<file path="config.mk">
export PLATFORM = asap7
export DESIGN_NAME = instr_queue
export DESIGN_NICKNAME = d
export VERILOG_FILES = /design/src/rtl/instr_queue.sv
export SDC_FILE = /design/constraint.sdc
export NUM_CORES = 1
export LEC_CHECK = 0
export ABC_CLOCK_PERIOD_IN_PS = 1648
export BUFFER_PORTS_ARGS = -buffer_cell BUFx4_ASAP7_75t_R
export CORE_MARGIN = 3
export CORE_UTILIZATION = 30
export CORNER = WC
export CTS_CLUSTER_DIAMETER = 8
export CTS_CLUSTER_SIZE = 8
export DETAILED_ROUTE_END_ITERATION = 8
export PLACE_DENSITY = 0.59
export SYNTH_ARGS = -nofsm -noshare
export SYNTH_HDL_FRONTEND = slang
export SYNTH_SLANG_ARGS = --single-unit
</file>
<file path="constraint.sdc">
# times in ps, capacitances in fF
create_clock -name clk_i -period 1648 [get_ports clk_i]
set_clock_uncertainty 20 [all_clocks]
set_input_delay 164.8 -clock clk_i [delete_from_list [all_inputs] [get_ports clk_i]]
set_output_delay 164.8 -clock clk_i [all_outputs]
set_load 2 [all_outputs]
</file>
<file path="src/rtl/instr_queue.sv">
// instr_queue: fetch-to-decode decoupling FIFO that drops its contents on a redirect.
// Define INSTR_QUEUE_BYPASS_EN to pass fetch straight to decode when the queue is empty.
module instr_queue #(
  parameter int DEPTH = 4
) (
  input  logic                     clk_i,
  input  logic                     rstn_i,
  input  logic                     flush_i,
  input  logic                     valid_i,
  input  logic [31:0]              instr_i,
  input  logic [31:0]              pc_i,
  output logic                     stall_o,
  output logic                     valid_o,
  output logic [31:0]              instr_o,
  output logic [31:0]              pc_o,
  input  logic                     ready_i,
  output logic [$clog2(DEPTH):0]   count_o
);
  localparam int AW = $clog2(DEPTH);
  logic [63:0]   mem [DEPTH];
  logic [AW-1:0] wr_ptr, rd_ptr;
  logic [AW:0]   count;
  logic          empty, push, pop, byp;
  assign empty   = count == '0;
  assign stall_o = count == (AW+1)'(DEPTH);
  assign count_o = count;
  assign pop     = ~empty & ready_i & ~flush_i;
`ifdef INSTR_QUEUE_BYPASS_EN
  assign byp = empty & ~flush_i & rstn_i;
`else
  assign byp = 1'b0;
`endif
  // a bypassed instruction taken by decode in the same cycle is never stored
  assign push    = valid_i & ~stall_o & ~flush_i & ~(byp & ready_i);
  assign valid_o = byp ? valid_i : ~empty;
  assign {instr_o, pc_o} = byp ? {instr_i, pc_i} : mem[rd_ptr];
  always_ff @(posedge clk_i or negedge rstn_i)
    if (!rstn_i) begin
      wr_ptr <= '0;
      rd_ptr <= '0;
      count  <= '0;
      for (int i = 0; i < DEPTH; i++) mem[i] <= '0;
    end else if (flush_i) begin
      wr_ptr <= '0;
      rd_ptr <= '0;
      count  <= '0;
    end else begin
      if (push) begin
        mem[wr_ptr] <= {instr_i, pc_i};
        wr_ptr      <= wr_ptr + 1'b1;
      end
      if (pop) rd_ptr <= rd_ptr + 1'b1;
      count <= count + (AW+1)'(push) - (AW+1)'(pop);
    end
endmodule

</file>
Word level (Yosys, flattened, before mapping)
Index checks and enable logic that the tools add are counted.
{"block": "word_totals", "out_inout_bits": 69, "elab_cells": 40, "reg_bits": 263, "input_bits": 69}
{"block": "classes", "addsub": 4, "eq_ne": 1, "n_bitwise": 9, "n_lt_le_gt_ge": 3, "n_mux": 11, "n_reduce_logical": 5}
{"op": "$bwmux W256", "n": 1}
{"op": "$mux W64", "n": 3}
{"op": "$bmux W64 S2", "n": 1}
{"op": "$demux W64 S2", "n": 1}
{"op": "$mux W2", "n": 4}
{"op": "$ge A3 B3 Y1 const B", "n": 2}
{"op": "$not A2 Y3", "n": 2}
{"op": "$add A2 B1 Y2 const B", "n": 2}
{"op": "$and A1 B1 Y1", "n": 4}
{"op": "$reduce_bool A2 Y1", "n": 2}
{"op": "$add A3 B1 Y3", "n": 1}
{"op": "$eq A3 B3 Y1 const B", "n": 1}
{"op": "$logic_not A3 Y1", "n": 1}
{"op": "$lt A3 B1 Y1 const B", "n": 1}
{"op": "$mux W3", "n": 1}
{"op": "$not A1 Y1", "n": 3}
{"op": "$sub A3 B1 Y3", "n": 1}
{"op": "$reduce_and A2 Y1", "n": 1}
{"op": "$logic_and A1 B1 Y1", "n": 1}

Logic depth before layout (Yosys ltp)
Gate-level depths: netlist of the first run.
{"block": "depth", "word_depth": 7, "mapped_depth": 10, "depth_no_buf": 7}

Least setup slack after synthesis of the first run
No wires, ideal clock.
{"block": "synth_timing", "path_kind": "input to register", "start": "input flush_i", "end": "register count[2] (netlist: count_o[2])", "path_buffers": 3, "arrival_ps": 551.7, "path_slack_ps": 1042.6, "required_ps": 1594.2, "setup_ps": 33.8, "stages": 10, "cell_sequence": "INVx3 OA211x2 BUFx12f BUFx12f BUFx12f OR2x2 FAx1 XNOR2x2 XNOR2x2 AND2x2"}
{"block": "synth_between", "elab_chain_cells": 5, "elab_cells_between_ends": 6, "classes_between": "2 x add/sub; 1 x mux; 3 x bitwise"}
{"element": "start: declaration", "line_no": "8", "source": "input logic flush_i,"}
{"element": "$not A1 Y1 (no line)"}
{"element": "$and A1 B1 Y1", "line_no": "34", "source": "assign push = valid_i & ~stall_o & ~flush_i & ~(byp & ready_i);"}
{"element": "$add A3 B1 Y3", "line_no": "53", "source": "count <= count + (AW+1)'(push) - (AW+1)'(pop);"}
{"element": "$sub A3 B1 Y3", "line_no": "53"}
{"element": "$mux W3 *", "line_no": "43", "source": "end else if (flush_i) begin"}
{"element": "end signal: assignment", "line_no": "53"}
{"element": "end: declaration", "line_no": "22", "source": "logic [AW:0] count;"}
Mark *: on every way between the ends. The rest lies on a longest branch, timed or not.
A chain may end at the register's enable or synchronous reset.

Worst setup path in the final report of the first run
{"block": "layout_timing", "start": "register count[1] (netlist: count_o[1])", "end": "register mem[3] (netlist bit)"}
{"block": "layout_between", "elab_chain_cells": 5}
{"element": "$eq A3 B3 Y1", "line_no": "25", "source": "assign stall_o = count == (AW+1)'(DEPTH);"}
{"element": "$not A1 Y1", "line_no": "34"}
{"element": "$and A1 B1 Y1 (2 in series)", "line_no": "34"}
{"element": "$reduce_and A2 Y1 (no line)"}
{"element": "end signal: indexed assignment", "line_no": "49", "source": "mem[wr_ptr] <= {instr_i, pc_i};"}
{"element": "end: declaration", "line_no": "20", "source": "logic [63:0] mem [DEPTH];"}
Every way passes these cells.

==> results.sh, run 1 <==
export IMPL_cts_buffer_depth=3
export IMPL_grt_usage=0.0588
export IMPL_yosys_area_top_type_share=0.491
export IMPL_synth_most_common_cell="AO21x1"
export IMPL_hpwl_um=3060
export IMPL_cts_max_level=2
export IMPL_crit_fanout=66
export IMPL_avgSynthCellArea_um2=0.146
export IMPL_syn_to_final_growth_pct=16.8
export IMPL_ir_drop_mv=0.990
export IMPL_stdcell_count=1976
export IMPL_antenna_cells=0
export IMPL_finalHoldViolations=0
export IMPL_cp_required_ps=1717
export IMPL_p_leak_nw=2320
export IMPL_gr_max_usage_layer="M2"
export IMPL_seq_area_um2=99.7
export IMPL_fin_nets=1803
export IMPL_ff2ff_path_depth=7
export IMPL_io_pin_count=138
export IMPL_netlist_area_um2=203
export IMPL_grt_pass1_wl_um=7710
export IMPL_die_x_um=32.0
export IMPL_cts_sinks=263
export IMPL_cts_root_buf="BUFx8"
export IMPL_path_class="reg -> reg"
export IMPL_wl_per_cell_um=2.61
export IMPL_synth_cell_type_count=25
export IMPL_core_area_um2=666
export IMPL_period_needed_ps=897
export IMPL_die_area_um2=1020
export IMPL_fin_tns_setup_ps=0
export IMPL_seq_area_frac_synth=0.491
export IMPL_place_area_um2=224
export IMPL_port_buffers=137
export IMPL_cts_made_buffers=39
export IMPL_drt_iter0_markers=280
export IMPL_place_ws_ps=745
export IMPL_final_util=0.356
export IMPL_slew_violations=0
export IMPL_start_kind="flop"
export IMPL_vias=14300
export IMPL_gp_congestion=0.519
export IMPL_critPathArrivalTime_ps=966
export IMPL_finalPower_uw=759
export IMPL_cap_viol_max_count=0
export IMPL_dr_pass1_iters=4
export IMPL_worst_slew_pin_slew_ps=309
export IMPL_r2r_end="mem[3]"
export IMPL_start_util=0.305
export IMPL_gr_usage_m3=0.115
export IMPL_synth_commonest_cells="AO21x1, DFFASRHQNx1, INVx1"
export IMPL_n_fill_cell=3079
export IMPL_dp_cells=1930
export IMPL_drive_above_1_share=0.209
export IMPL_r2r_slack_ps=751
export IMPL_cts_resized=0
export IMPL_clock_latency_ps=131
export IMPL_drc=0
export IMPL_grt_util_m2=0.132
export IMPL_setup_slack_ps=751
export IMPL_multiInputGateArea_um2=83.4
export IMPL_post_drt_via_cell_ratio=7.24
export IMPL_setup_viol=0
export IMPL_grt_pass1_vias=13000
export IMPL_worstHoldPathType="in -> async"
export IMPL_cts_setup_buffers=0
export IMPL_synth_area_leaders="DFFASRHQNx1, AO21x1, AOI21x1"
export IMPL_cts_tree="built"
export IMPL_end_kind="flop"
export IMPL_clk_pin_slew_ps=15
export IMPL_postSynthCellCount=1395
export IMPL_fmaxAchievable_ghz=1.11
export IMPL_status="finished clean"
export IMPL_hold_buffers=0
export IMPL_min_period_over_period=0.544
export IMPL_rows=95
export IMPL_globalRoutem4Util=0.0214
export IMPL_slew_limit_headroom=0.0342
export IMPL_die_y_um=32.0
export IMPL_grt_overflow=0
export IMPL_synth_area_leader_cell="DFFASRHQNx1"
export IMPL_drt_wl_total_um=5160
export IMPL_power_density_nw_per_um2=3200
export IMPL_final_cell_area_um2=237
export IMPL_yosysWarnings=1
export IMPL_rsz0062_at_grt="false"
export IMPL_worst_hold_slack_ps=22.6
export IMPL_async_flop_share=1.00
export IMPL_grt_max_degree=96
export IMPL_ys_flop_type="DFFASRHQNx1"
export IMPL_drt_antenna_violating_nets=0
export IMPL_r2r_start="count_o[1]"
export IMPL_ys_ff_latch=263
[power by group]
group	switching, mW	leakage (nW)	internal (mW)
Clock	0.0660	278	0.125
Sequential	0.0403	610	0.227
Combinational	0.143	1440	0.155
Total	0.249	2320	0.507
[how the worst max path moves through the flow]
stage,endpoint,slack (ps),depth (start not counted),startpoint
after floorplan,count_o[2],1043,10,flush_i
after global placement,mem[196],751,8,flush_i
after detailed placement,mem[5],745,8,flush_i
after CTS,mem[3],785,7,count_o[1]
after global routing,mem[197],738,7,count_o[1]
final,mem[3],751,7,count_o[1]
[registers in the layout (all words and copies together), names as in the netlist]
register / flops
rd_ptr: 2
mem: 256
wr_ptr: 2
count_o: 3
[metal layers]
layer	vias to the layer above	wire length (um)
M1	5116	-
M2	8177	1930
M3	853	2430
M4	153	581
M5	2	221
M6	0	0
M7	-	0
[cell usage in the layout (no fill, tap or decap), types with 2 or more instances in the layout]
master,count
BUFx5,8
BUFx6f,3
BUFx8,5
INVx1,138
AND2x4,2
BUFx4,136
BUFx10,2
BUFx2,6
BUFx16f,35
OA211x2,65
INVx3,3
AOI21x1,128
AO21x1,318
AO21x2,68
BUFx3,7
NAND2x1,64
NAND2x2,3
NOR2x1,67
XNOR2x2,6
OA21x2,5
TIEHIx1,263
OR3x1,3
AND3x1,129
DFFASRHQNx1,263
AND2x2,6
[final cells by class]
cell class                 instances  share of cell area
inverter                         140              0.0261
clock buffer                      43              0.0525
tie                              263              0.0485
clock inverter                     3             0.00252
sequential                       263               0.420
tap                              238              0.0293
multi-input combinational        867               0.352
timing repair buffer             159              0.0690
[critical path, cell delays in order, from the launching register on]
cell,delay [ps]
DFFASRHQNx1,129
NAND2x2,42
OA211x2,97
BUFx5,117
BUFx3,147
BUFx3,135
AND3x1,64
AO21x2,26
[cell families (layout without fill, tap and decap cells)]
logic type	Yosys count	after routing	synth area share
AND/OR/NAND/NOR	275	275	0.120
buffers and inverters	264	345	0.0978
flip-flops	263	263	0.491
other	1	263	0.000215
XOR/XNOR	6	6	0.00474
adder cells (fa/ha/maj)	1	1	0.00101
AO/OA/AOI/OAI	585	585	0.285
Note: power is estimated with default switching activity, not from simulation.
==> run 2: changes to the inputs <==
--- a/config.mk
+++ b/config.mk
@@ -5,7 +5,8 @@
 export SDC_FILE = /design/constraint.sdc
 export NUM_CORES = 1
 export LEC_CHECK = 0
-export ABC_CLOCK_PERIOD_IN_PS = 1648
+export ABC_AREA = 1
+export ABC_CLOCK_PERIOD_IN_PS = 770
 export BUFFER_PORTS_ARGS = -buffer_cell BUFx4_ASAP7_75t_R
 export CORE_MARGIN = 3
 export CORE_UTILIZATION = 30
@@ -13,7 +14,7 @@
 export CTS_CLUSTER_DIAMETER = 8
 export CTS_CLUSTER_SIZE = 8
 export DETAILED_ROUTE_END_ITERATION = 8
-export PLACE_DENSITY = 0.59
+export PLACE_DENSITY = 0.61
 export SYNTH_ARGS = -nofsm -noshare
 export SYNTH_HDL_FRONTEND = slang
 export SYNTH_SLANG_ARGS = --single-unit
==> constraint.sdc (replaced) <==
# times in ps, capacitances in fF
create_clock -name clk_i -period 770 [get_ports clk_i]
set_clock_uncertainty 20 [all_clocks]
set_input_delay 77 -clock clk_i [delete_from_list [all_inputs] [get_ports clk_i]]
set_output_delay 77 -clock clk_i [all_outputs]
set_load 2 [all_outputs]
==> run 2 against run 1 <==
Critical path depth down 1. Register-to-register slack got worse by 550 ps. Largest power group unchanged. Setup slack worse by 690 ps. Sequential share of layout area decreased by 0.91 points. Worst hold slack worse by 7.5 ps.
==> results.sh, run 2 <==
export IMPL_rsz0062_at_grt="false"
export IMPL_grt_pass1_wl_um=7550
export IMPL_ir_drop_mv=1.93
export IMPL_ys_ff_latch=263
export IMPL_port_buffers=137
export IMPL_drive_above_1_share=0.201
export IMPL_cts_tree="built"
export IMPL_synth_cell_type_count=22
export IMPL_grt_overflow=0
export IMPL_end_kind="primary output"
export IMPL_largest_register_ffs=256
export IMPL_hpwl_um=3030
export IMPL_clock_latency_ps=132
export IMPL_die_x_um=31.4
export IMPL_drt_iter0_markers=266
export IMPL_postSynthCellCount=1316
export IMPL_cts_root_buf="BUFx8"
export IMPL_period_needed_ps=713
export IMPL_hold_depth=5
export IMPL_finalHoldViolations=0
export IMPL_worst_path_stages=6
export IMPL_dr_pass1_iters=4
export IMPL_crit_fanout=62
export IMPL_worstHoldPathType="in -> reg"
export IMPL_netlist_area_um2=193
export IMPL_crit_slowest_cell="DFFASRHQNx1"
export IMPL_final_cell_mix="AO21x1, DFFASRHQNx1, TIEHIx1, BUFx2, BUFx4"
export IMPL_syn_to_final_growth_pct=25.3
export IMPL_seq_area_um2=99.7
export IMPL_synth_area_leader_cell="DFFASRHQNx1"
export IMPL_avgSynthCellArea_um2=0.147
export IMPL_ff2ff_path_depth=6
export IMPL_rows=93
export IMPL_synth_commonest_cells="AO21x1, DFFASRHQNx1, NOR2x1"
export IMPL_drc=0
export IMPL_grt_pass1_vias=13100
export IMPL_path_class="reg -> out"
export IMPL_ys_flop_type="DFFASRHQNx1"
export IMPL_n_fill_cell=3028
export IMPL_grt_usage=0.0589
export IMPL_start_util=0.304
export IMPL_worst_slew_pin_slew_ps=282
export IMPL_cts_sinks=263
export IMPL_drt_antenna_violating_nets=0
export IMPL_clk_pin_slew_ps=15
export IMPL_cp_required_ps=673
export IMPL_finalPower_mw=1.75
export IMPL_min_period_over_period=0.926
export IMPL_cts_max_level=2
export IMPL_synth_most_common_cell="AO21x1"
export IMPL_crit_chain="INVx4 > BUFx5 > AO21x1 > AO21x1 > NAND2x1 > BUFx4"
export IMPL_fmaxAchievable_ghz=1.40
export IMPL_status="finished clean"
export IMPL_cts_made_buffers=40
export IMPL_setup_viol=0
export IMPL_final_common_cell="AO21x1"
export IMPL_io_pin_count=138
export IMPL_cp_top_family="buffers and inverters"
export IMPL_grt_max_degree=78
export IMPL_path_buf_inv=3
export IMPL_slew_violations=0
export IMPL_yosysWarnings=1
export IMPL_core_area_um2=636
export IMPL_critPathArrivalTime_ps=616
export IMPL_slew_limit_headroom=0.119
export IMPL_fin_nets=1879
export IMPL_async_flop_share=1.00
export IMPL_die_area_um2=986
export IMPL_gp_congestion=0.534
export IMPL_wl_per_cell_um=2.43
export IMPL_drt_wl_total_um=4970
export IMPL_largest_register="mem"
export IMPL_antenna_cells=0
export IMPL_seq_area_frac_synth=0.515
export IMPL_p_leak_nw=2320
export IMPL_start_kind="flop"
export IMPL_vias=14300
export IMPL_cpMostUsedCell="AO21x1"
export IMPL_die_y_um=31.4
export IMPL_synth_area_leaders="DFFASRHQNx1, AO21x1, OAI21x1"
export IMPL_yosys_area_top_type_share=0.515
export IMPL_slowest_delay_ps=112
export IMPL_multiInputGateArea_um2=80.2
export IMPL_power_density_nw_per_um2=7200
export IMPL_post_drt_via_cell_ratio=6.97
export IMPL_cap_viol_max_count=0
export IMPL_cts_buffer_depth=3
export IMPL_fin_tns_setup_ps=0
run 2: per-layer routing:
metal / track usage / wire (um)
M7: 0 / 0
M6: 0 / 0
M5: 0.0180 / 205
M4: 0.0167 / 498
M3: 0.118 / 2430
M2: 0.134 / 1840
run 2: cell type report:
| class | instances | area share |
|---|---|---|
| well taps | 233 | 0.0280 |
| inverters | 74 | 0.0138 |
| clock inverters | 5 | 0.00469 |
| tie cells | 263 | 0.0475 |
| flip-flops and latches | 263 | 0.411 |
| clock buffers | 43 | 0.0522 |
| multi-input cells | 866 | 0.331 |
| repair buffers | 301 | 0.112 |
run 2: tightest hold or removal path, delay by kind of cell:
| kind | cells | cell delay [ps] |
|---|---|---|
| AO/OA/AOI/OAI | 2 | 57 |
| buffers and inverters | 2 | 38 |
| AND/OR/NAND/NOR | 1 | 15 |
run 2: power breakdown:
group / internal, mW / switching (mW) / total (mW)
combinational: 0.371 / 0.315 / 0.688
clock: 0.277 / 0.147 / 0.424
sequential: 0.541 / 0.0936 / 0.635
total: 1.19 / 0.556 / 1.75
run 2: final timing paths:
kind / from / to / slack [ps]
max: rd_ptr[0] / pc_o[1] / 57
min: ready_i / rd_ptr[0] / 15
max reg2reg: wr_ptr[1] / mem[222] / 199
min reg2reg: mem[47] / mem[47] / 78
max in group asynchronous: rstn_i / mem[81] / 607
min in group asynchronous: rstn_i / mem[163] / 18
run 2: kinds of logic after synthesis:
family	count (synthesis)	synth area share
buffers and inverters	186	0.0698
adder cells (fa/ha/maj)	1	0.00106
other	1	0.000226
flip-flops	263	0.515
AO/OA/AOI/OAI	651	0.315
AND/OR/NAND/NOR	212	0.0972
XOR/XNOR	2	0.00166
run 2: per-stage QoR:
stage | utilization | instance area [um2] | instances | setup slack [ps] | hold WS (ps)
finish | 0.381 | 242 | 2048 | 57.2 | 15.0
global route | 0.381 | 242 | 2048 | 28.1 | 10.1
CTS | 0.381 | 242 | 2048 | 68.7 | 5.92
detailed placement | 0.344 | 219 | 1863 | 220 | 78.1
global placement | 0.344 | 219 | 1863 | 230 | 76.9
floorplan | - | 205 | 1578 | 307 | 28.8
run 2: what timing repair did:
item	in CTS	in global routing
setup buffers	0	0
hold buffers	137	0
hold endpoints to repair	328	0
==> run 3: changes to the inputs <==
--- a/config.mk
+++ b/config.mk
@@ -9,12 +9,14 @@
 export ABC_CLOCK_PERIOD_IN_PS = 770
 export BUFFER_PORTS_ARGS = -buffer_cell BUFx4_ASAP7_75t_R
 export CORE_MARGIN = 3
-export CORE_UTILIZATION = 30
+export CORE_UTILIZATION = 50
 export CORNER = WC
 export CTS_CLUSTER_DIAMETER = 8
 export CTS_CLUSTER_SIZE = 8
 export DETAILED_ROUTE_END_ITERATION = 8
-export PLACE_DENSITY = 0.61
+export PLACE_DENSITY = 0.84
+export RECOVER_POWER = 25
+export SLEW_MARGIN = 0
 export SYNTH_ARGS = -nofsm -noshare
 export SYNTH_HDL_FRONTEND = slang
 export SYNTH_SLANG_ARGS = --single-unit
==> run 3 against run 2 <==
The flow now finishes with violations (max-slew violations). Flip-flop and latch count did not move. Via count up 0.13%. Setup slack got worse by 18 ps. Worst hold slack improved by 2.5 ps. Clock power decreased by 45%. Critical path depth unchanged. First-iteration DRC count increased by 26%. Die area shrank 33%. Global-route usage up 2.2 points. Critical endpoint is now pc_o[25]. Largest cell class unchanged.
==> results.sh, run 3 (same netlist as run 2, synthesis figures left out) <==
export IMPL_status="complete, but fails checks"
export IMPL_violations="max-slew violations"
export IMPL_place_area_um2=215
export IMPL_critPathArrivalTime_ps=633
export IMPL_r2r_end="mem[98]"
export IMPL_path_class="reg -> out"
export IMPL_crit_fanout=80
export IMPL_setup_slack_ps=39.6
export IMPL_final_cell_mix="AO21x1, DFFASRHQNx1, TIEHIx1, BUFx2, BUFx4"
export IMPL_cap_viol_max_count=0
export IMPL_fin_tns_setup_ps=0
export IMPL_cts_sinks=263
export IMPL_min_period_over_period=0.949
export IMPL_p_leak_nw=2130
export IMPL_grt_usage=0.0808
export IMPL_period_needed_ps=730
export IMPL_largest_register="mem"
export IMPL_crit_chain="INVx4 > BUFx6f > AO21x1 > AO21x1 > NAND2x1 > BUFx4"
export IMPL_drc=0
export IMPL_post_drt_via_cell_ratio=7.35
export IMPL_port_buffers=137
export IMPL_r2r_slack_ps=176
export IMPL_setup_viol=0
export IMPL_wl_per_cell_um=2.35
export IMPL_dr_wl_m4_um=655
export IMPL_die_area_um2=659
export IMPL_dr_pass1_iters=4
export IMPL_die_x_um=25.7
export IMPL_drt_iter0_markers=334
export IMPL_cp_required_ps=673
export IMPL_worst_slew_pin_slew_ps=576
export IMPL_fmaxAchievable_ghz=1.37
export IMPL_final_common_cell="AO21x1"
export IMPL_cts_made_buffers=38
export IMPL_wl_m3_um=2240
export IMPL_gp_congestion=0.562
export IMPL_drt_antenna_violating_nets=0
export IMPL_clock_latency_ps=138
export IMPL_cp_startpoint="rd_ptr[0]"
export IMPL_fin_nets=1871
export IMPL_clk_pin_slew_ps=20
export IMPL_grt_overflow=0
export IMPL_rows=71
export IMPL_finalHoldViolations=0
export IMPL_worstHoldPathType="in -> reg"
export IMPL_cts_tree="built"
export IMPL_die_y_um=25.7
export IMPL_largest_register_ffs=256
export IMPL_end_kind="primary output"
export IMPL_grt_pass1_vias=13300
export IMPL_antenna_cells=0
export IMPL_place_ws_ps=175
export IMPL_grt_max_degree=106
export IMPL_crit_slowest_cell="DFFASRHQNx1"
export IMPL_cpMostUsedCell="AO21x1"
export IMPL_slew_violations=228
export IMPL_slew_limit_headroom=-0.801
export IMPL_drt_wl_total_um=4570
export IMPL_ff2ff_path_depth=6
export IMPL_start_util=0.515
export IMPL_cp_endpoint="pc_o[25]"
export IMPL_slowest_delay_ps=109
export IMPL_rsz0062_at_grt="false"
export IMPL_final_cell_area_um2=232
export IMPL_hpwl_um=2820
export IMPL_syn_to_final_growth_pct=19.9
export IMPL_cts_buffer_depth=3
export IMPL_core_area_um2=376
export IMPL_ir_drop_mv=1.97
export IMPL_grt_pass1_wl_um=7160
export IMPL_vias=14300
export IMPL_cts_max_level=2
export IMPL_io_pin_count=138
export IMPL_r2r_start="wr_ptr[1]"
export IMPL_wl_m2_um=1490
export IMPL_cts_root_buf="BUFx4"
export IMPL_drive_above_1_share=0.195
export IMPL_power_density_nw_per_um2=6720
export IMPL_finalPower_mw=1.56
export IMPL_start_kind="flop"
export IMPL_worst_hold_slack_ps=17.6
run 3: metrics by stage:
step           utilization  instances
5_1_grt              0.617       1944
4_1_cts              0.616       1942
6_report             0.617       1944
3_5_place_dp         0.572       1766
3_3_place_gp         0.572       1766
2_1_floorplan            -       1578
run 3: worst max-delay path, delay by kind of cell, from the launching register on:
kind	cells	cell delay, ps
buffers and inverters	3	233
and+or+nand+nor	1	17
DFF	1	109
AOI/OAI and AO/OA	2	69
run 3: power breakdown:
group / total (mW) / switching (mW) / internal [mW] / leakage [nW]
Clock: 0.233 / 0.106 / 0.127 / 122
Combinational: 0.687 / 0.312 / 0.374 / 1330
Sequential: 0.639 / 0.0990 / 0.540 / 682
Total: 1.56 / 0.516 / 1.04 / 2130
run 3: per-layer routing:
metal,share of wire,up-vias,GRT usage
M2,0.33,7807,0.178
M4,0.14,166,0.0289
M1,-,5120,-
M7,0,-,0
M3,0.49,1204,0.163
M5,0.040,0,0.0237
M6,0,0,0
run 3: repair_timing:
| action | CTS | global route |
|---|---|---|
| hold buffers | 135 | 0 |
| endpoints found under the hold margin | 339 | 0 |
| setup endpoints to repair | 0 | 0 |
| setup buffers | 0 | 0 |
run 3: worst min path at each step:
| stage | startpoint | end | slack, ps | depth (start not counted) |
|---|---|---|---|---|
| CTS | pc_i[3] | mem[195] | 11 | 4 |
| detailed placement | mem[59] | mem[59] | 78 | 2 |
| finish | instr_i[8] | mem[104] | 18 | 4 |
| floorplan | rstn_i | count_o[0] | 29 | 0 |
| global placement | mem[21] | mem[21] | 78 | 2 |
| global route | pc_i[9] | mem[201] | 7 | 4 |
run 3: layout make-up:
cell class                 count  area, um2
sequential                   263       99.7
tie                          263       11.5
multi-input combinational    866       80.2
timing repair buffer         295       26.5
fill                        1827        144
clock buffer                  40       6.53
tap                          142       4.14
inverter                      74       3.34
clock inverter                 1     0.0729
